**config.mk**
```make
export PLATFORM = asap7
export DESIGN_NAME = stage_fetch
export DESIGN_NICKNAME = d
export VERILOG_FILES = /design/src/rtl/stage_fetch.sv
export SDC_FILE = /design/constraint.sdc
export NUM_CORES = 1
export LEC_CHECK = 0
export ABC_AREA = 0
export BUFFER_PORTS_ARGS = -buffer_cell BUFx2_ASAP7_75t_R
export CORE_UTILIZATION = 55
export CORNER = BC
export CTS_BUF_LIST = BUFx4_ASAP7_75t_R BUFx8_ASAP7_75t_R BUFx16f_ASAP7_75t_R
export CTS_CLUSTER_DIAMETER = 25
export CTS_CLUSTER_SIZE = 16
export DETAILED_ROUTE_END_ITERATION = 8
export PLACE_DENSITY = 0.78
export RECOVER_POWER = 25
export SYNTH_ARGS = -nofsm -noshare
export SYNTH_HDL_FRONTEND = slang
export SYNTH_SLANG_ARGS = --single-unit
```
**constraint.sdc**
```tcl
# times in ps, capacitances in fF
create_clock -name clk -period 270 [get_ports clk]
set_input_delay 27 -clock clk [delete_from_list [all_inputs] [get_ports clk]]
set_output_delay 27 -clock clk [all_outputs]
set_load 1 [all_outputs]
```
**src/rtl/stage_fetch.sv**
```systemverilog
// rtl/stage_fetch.sv - IF stage: PC, one-outstanding instruction fetch, IF/ID register
//
// Purpose:
//   This module owns the PC. It fetches one instruction at a time from instruction
//   memory and loads the IF/ID register that feeds decode. It obeys hazard-unit stalls,
//   takes branch and exception redirects (an exception beats a branch), and fills IF/ID
//   with bubbles while no instruction is available.
//
// Ports:
//   clk, reset               clock; asynchronous active-low reset
//   in_pc_write_disable      hold PC (hazard unit)
//   in_IFID_write_disable    hold IF/ID register (hazard unit)
//   in_branch_taken/_target  branch redirect
//   in_exc_redirect/_target  exception redirect, beats branch
//   out_imem_req/_addr       fetch request; address is the PC
//   in_imem_rvalid/_rdata/_fault  fetch response
//   out_instruction/_PC/_valid/_exception_vector  IF/ID register contents
module stage_fetch #(
   parameter logic [31:0] RESET_PC  = 32'h0000_1000,
   parameter logic [31:0] NOP_INSTR = 32'h0000_0013
) (
   input  logic        clk,
   input  logic        reset,
   input  logic        in_pc_write_disable,
   input  logic        in_IFID_write_disable,
   input  logic        in_branch_taken,
   input  logic [31:0] in_branch_target,
   input  logic        in_exc_redirect,
   input  logic [31:0] in_exc_target,
   output logic        out_imem_req,
   output logic [31:0] out_imem_addr,
   input  logic        in_imem_rvalid,
   input  logic [31:0] in_imem_rdata,
   input  logic        in_imem_fault,
   output logic [31:0] out_instruction,
   output logic [31:0] out_PC,
   output logic        out_valid,
   output logic [2:0]  out_exception_vector
);

   localparam logic [2:0] EXC_NONE     = 3'b000;
   localparam logic [2:0] EXC_MISALIGN = 3'b001;
   localparam logic [2:0] EXC_FAULT    = 3'b010;

   typedef enum logic [1:0] {S_FETCH, S_HOLD, S_DRAIN, S_ERR} state_t;

   state_t      state, state_nx;
   logic [31:0] pc, pc_nx, pc_plus4;
   logic [31:0] buf_data, buf_nx;
   logic        redirect, misaligned;
   logic [31:0] redirect_pc;

   // IF/ID load request; the load_* defaults describe a bubble
   logic        load;
   logic [31:0] load_instr, load_pc;
   logic        load_valid;
   logic [2:0]  load_exc;

   assign redirect    = in_exc_redirect | in_branch_taken;
   assign redirect_pc = in_exc_redirect ? in_exc_target : in_branch_target;
   assign misaligned  = |pc[1:0];
   assign pc_plus4    = pc + 32'd4;

   // Gated by reset so that no request is shown while reset is held
   assign out_imem_req  = reset && (state == S_FETCH) && !misaligned;
   assign out_imem_addr = pc;

   always_comb begin
      state_nx   = state;
      pc_nx      = pc;
      buf_nx     = buf_data;
      load       = 1'b0;
      load_instr = NOP_INSTR;
      load_pc    = 32'h0;
      load_valid = 1'b0;
      load_exc   = EXC_NONE;
      case (state)
         S_FETCH: begin
            if (redirect) begin
               pc_nx = redirect_pc;
               load  = 1'b1;
               // A request already issued must have its late response drained
               state_nx = (out_imem_req && !in_imem_rvalid) ? S_DRAIN : S_FETCH;
            end else if (misaligned) begin
               load       = 1'b1;
               load_pc    = pc;
               load_valid = 1'b1;
               load_exc   = EXC_MISALIGN;
               state_nx   = S_ERR;
            end else if (in_imem_rvalid && in_imem_fault) begin
               load       = 1'b1;
               load_pc    = pc;
               load_valid = 1'b1;
               load_exc   = EXC_FAULT;
               state_nx   = S_ERR;
            end else if (in_imem_rvalid) begin
               if (!in_IFID_write_disable) begin
                  load       = 1'b1;
                  load_instr = in_imem_rdata;
                  load_pc    = pc;
                  load_valid = 1'b1;
                  if (!in_pc_write_disable) pc_nx = pc_plus4;
               end else begin
                  // Decode is stalled: park the word; the PC still names it
                  buf_nx   = in_imem_rdata;
                  state_nx = S_HOLD;
               end
            end else begin
               load = !in_IFID_write_disable;
            end
         end
         S_HOLD: begin
            if (redirect) begin
               pc_nx    = redirect_pc;
               load     = 1'b1;
               state_nx = S_FETCH;
            end else if (!in_IFID_write_disable) begin
               load       = 1'b1;
               load_instr = buf_data;
               load_pc    = pc;
               load_valid = 1'b1;
               pc_nx      = pc_plus4;
               state_nx   = S_FETCH;
            end
         end
         S_DRAIN: begin
            load = redirect | !in_IFID_write_disable;
            if (redirect) pc_nx = redirect_pc;
            if (in_imem_rvalid) state_nx = S_FETCH;
         end
         S_ERR: begin
            load = 1'b1;
            if (redirect) begin
               pc_nx    = redirect_pc;
               state_nx = S_FETCH;
            end
         end
         default: state_nx = S_FETCH;
      endcase
      if (redirect) buf_nx = 32'h0;
   end

   always_ff @(posedge clk or negedge reset) begin
      if (!reset) begin
         state                <= S_FETCH;
         pc                   <= RESET_PC;
         buf_data             <= 32'h0;
         out_instruction      <= NOP_INSTR;
         out_PC               <= 32'h0;
         out_valid            <= 1'b0;
         out_exception_vector <= EXC_NONE;
      end else begin
         state    <= state_nx;
         pc       <= pc_nx;
         buf_data <= buf_nx;
         if (load) begin
            out_instruction      <= load_instr;
            out_PC               <= load_pc;
            out_valid            <= load_valid;
            out_exception_vector <= load_exc;
         end
      end
   end

endmodule

```
==> impl_metrics.csv <==
group,metric,value,unit
cts,cts_tree,"done",
cts,clk_path_buf_depth,2,
hold_path,hold_path_depth,6,
cts,cts_num_sinks,133,
layout,syn_to_final_growth,41.5,%
cts,root_buffer,"BUFx4",
die,start_util,56.1,%
cts,cts_buffers,17,
synthesis,synth_top_area_share,46.9,%
die,die_w,16.0,microns
die,placementRows,51,
global_routing,grt_util_all_layers,13.0,%
layout,final_cell_mix,"BUFx2, INVx1, DFFASRHQNx1, TIEHIx1, AND2x2",
global_routing,grt_pass1_wl,4440,microns
setup_path,path_common_cell,"NAND2x1",
synthesis,async_reset_ff_share,100,%
setup_path,cp_num_buf_inv,3,
placed_design,port_buffers,203,
setup_path,worst_setup_path_end_kind,"flip-flop",
sta,hold_viol_final,0,
synthesis,synth_compound_area_share,27.1,%
synthesis,synth-simple-area-share,15.8,%
setup_path,critical-path-max-stage-delay,61,ps
pwr,power_density,14700,nW/um^2
synthesis,synth_cell_types,36,
routing,route.detailed.drc,0,
die,dieArea,256,sq um
cts,clk_latency,78,ps
synthesis,synth_largest_area_cell,"DFFASRHQNx1",
setup_path,cp_cell_sequence,"BUFx3, NAND2x1, OR5x2, BUFx6f, NAND2x1, OA211x2, BUFx2",
synthesis,synth_xor_area_share,0,%
sta,fin_skew,6.19,ps
sta,layout_min_cycle_time,256,ps
die,io_pins,205,
sta,period_share,94.8,%
sta,fmax,3910,MHz
cts,cts_resized,0,
layout,nets,1408,
setup_path,r2r_cells,7,
pwr,power_leakage,76.3,nW
sta,setup_viol,0,
synthesis,synth.avg_cell_area,0.142,sq um
layout,layout.cells.non_filler,1418,
setup_path,worstPathArrival,317,ps
cts,cts_max_level,4,
routing,vias_per_cell,6.86,
setup_path,path_class,"reg2reg",
routing,ant_nets,0,
synthesis,synthAdderAreaFrac,0,%
synthesis,ys_warn_count,1,
layout,layout-drive-gt1-share,48.8,%
routing,wl_per_cell,1.93,microns
routing,drt_wl_total,2740,microns
synthesis,synth_comb_area_leader,"compound AO/OA/AOI/OAI gates",
setup_path,worstPathRequired,331,ps
synthesis,synth_seq_area_share,46.9,%
sta,drv_slew,0,
setup_path,crit_slowest_cell,"DFFASRHQNx1",
sta,max_slew_margin,44.3,%
layout,mostFrequentLayoutCell,"BUFx2",
synthesis,synth_area,108,sq um
sta,fin_tns_setup,0,ps
layout,final_area,152,sq um
setup_path,cp_top_family,"simple AND/OR/NAND/NOR gates",
synthesis,synth-main-ff-cell,"DFFASRHQNx1",
synthesis,syn_inst,756,
layout,diodes,0,
setup_path,path_depth,7,
sta,rsz0062_at_grt,"false",
setup_path,cp-start-kind,"flip-flop",
placed_design,dp.cells,1160,
setup_path,cp_max_fo,42,
run_status,outcome,"finished, final reports clean",
die,die_h,16.0,microns
global_routing,grt-ovfl-total,0,
routing,num_vias,9722,
synthesis,synth.area.top_cells,"DFFASRHQNx1, AO221x1, INVx1",
placed_design,post-dp-hpwl,1760,microns
placed_design,dpl_cell_area,129,sq um
global_routing,grt_max_degree,51,
placed_design,gp_congestion,0.564,
pwr,irDropWorstVdd,7.36,mV
die,core_area,192,sq um
run,cap_viol_max_count,0,
sta,tightestPinTransition,178,ps
hold_path,hold_path_class,"in2reg",
cts,clk_pin_slew,11,ps
global_routing,grt_pass1_vias,9251,
routing,drt-initial-drc-count,342,
synthesis,synth-seq-cells,133,
routing,drtPass1Iterations,4,
[synth_stat cells (all sizes together), types with 2 or more instances]
cell type / instances
AND2: 60
AND3: 6
AOI211: 4
OR4: 19
AO221: 43
BUF: 60
OAI22: 32
OA211: 37
AO21: 49
OR2: 20
INV: 139
AOI22: 15
OR5: 5
AO32: 6
AOI21: 5
AO22: 2
DFFASRHQN: 133
NAND2: 40
OA21: 24
NOR2: 7
OR3: 20
OAI21: 21
AND4: 4
[flip-flops by register name, indices dropped and copies added, names as in the netlist]
signal                flops
out_PC                   32
buf_data                 32
out_exception_vector      2
state                     2
out_valid                 1
out_instruction          32
out_imem_addr            32
[path summary, 6_finish.rpt]
kind	startpoint	to	slack, ps
worst max-delay path	state[1]	buf_data[4]	14
worst min-delay path	in_exc_target[13]	out_imem_addr[13]	3
worst max register to register	state[1]	buf_data[4]	14
worst min register to register	out_PC[7]	out_PC[7]	39
max in group asynchronous	reset	out_imem_addr[12]	157
min in group asynchronous	reset	buf_data[12]	15
[per-layer routing]
metal  track usage (%)  vias up  part of all wire [%]  wire length (microns)
M7                   0        -                     0                      0
M6                   0        0                     0                      0
M5                4.69        0                   5.0                    136
M4                3.61      152                    13                    345
M3                26.6      898                    50                   1360
M2                29.1     5114                    33                    892
M1                   -     3558                     -                      -
[worst min-delay path: stages]
cell and delay [ps]:
BUFx2 10, AND2x2 12, AO21x1 12, BUFx2 13, OAI21x1 9, AOI22x1 7
[timing repair]
item                      in CTS  in global routing
hold endpoints to repair     133                  2
hold buffers                 225                  2
setup buffers                  0                  0
[metrics by stage]
step / hold WS [ps] / utilization, % / power, W / worst slack [ps]
after floorplan: 1.21 / - / 0.00101 / 54.8
after global placement: 38.1 / 67.2 / 0.00117 / 37.7
after global routing: 0.494 / 79.3 / 0.00229 / 7.16
final: 2.84 / 79.3 / 0.00223 / 14.1
after detailed placement: 38.7 / 67.2 / 0.00117 / 36.3
after CTS: 0.170 / 79.3 / 0.00223 / 15.6
[cell type report]
| class | instances | area, sq um |
|---|---|---|
| fill | 883 | 39.6 |
| clock buffer | 17 | 5.23 |
| clock inverter | 14 | 1.66 |
| multi-input combinational | 422 | 46.1 |
| inverter | 139 | 6.09 |
| timing repair buffer | 457 | 33.8 |
| tie | 134 | 5.86 |
| sequential | 133 | 50.4 |
| tap | 102 | 2.97 |
[kinds of logic after synthesis]
logic type      Yosys count
compound gates          239
buf+inv                 199
simple gates            183
flops                   133
other cells               2
[report_power, final]
part           leakage, nW  internal (W)  total [W]  switching (W)
Combinational         56.0      0.000291   0.000574       0.000283
Clock                 6.23      0.000609   0.000991       0.000382
Sequential            14.1      0.000576   0.000665      0.0000882
No activity file was read; power rests on OpenSTA's default activity.
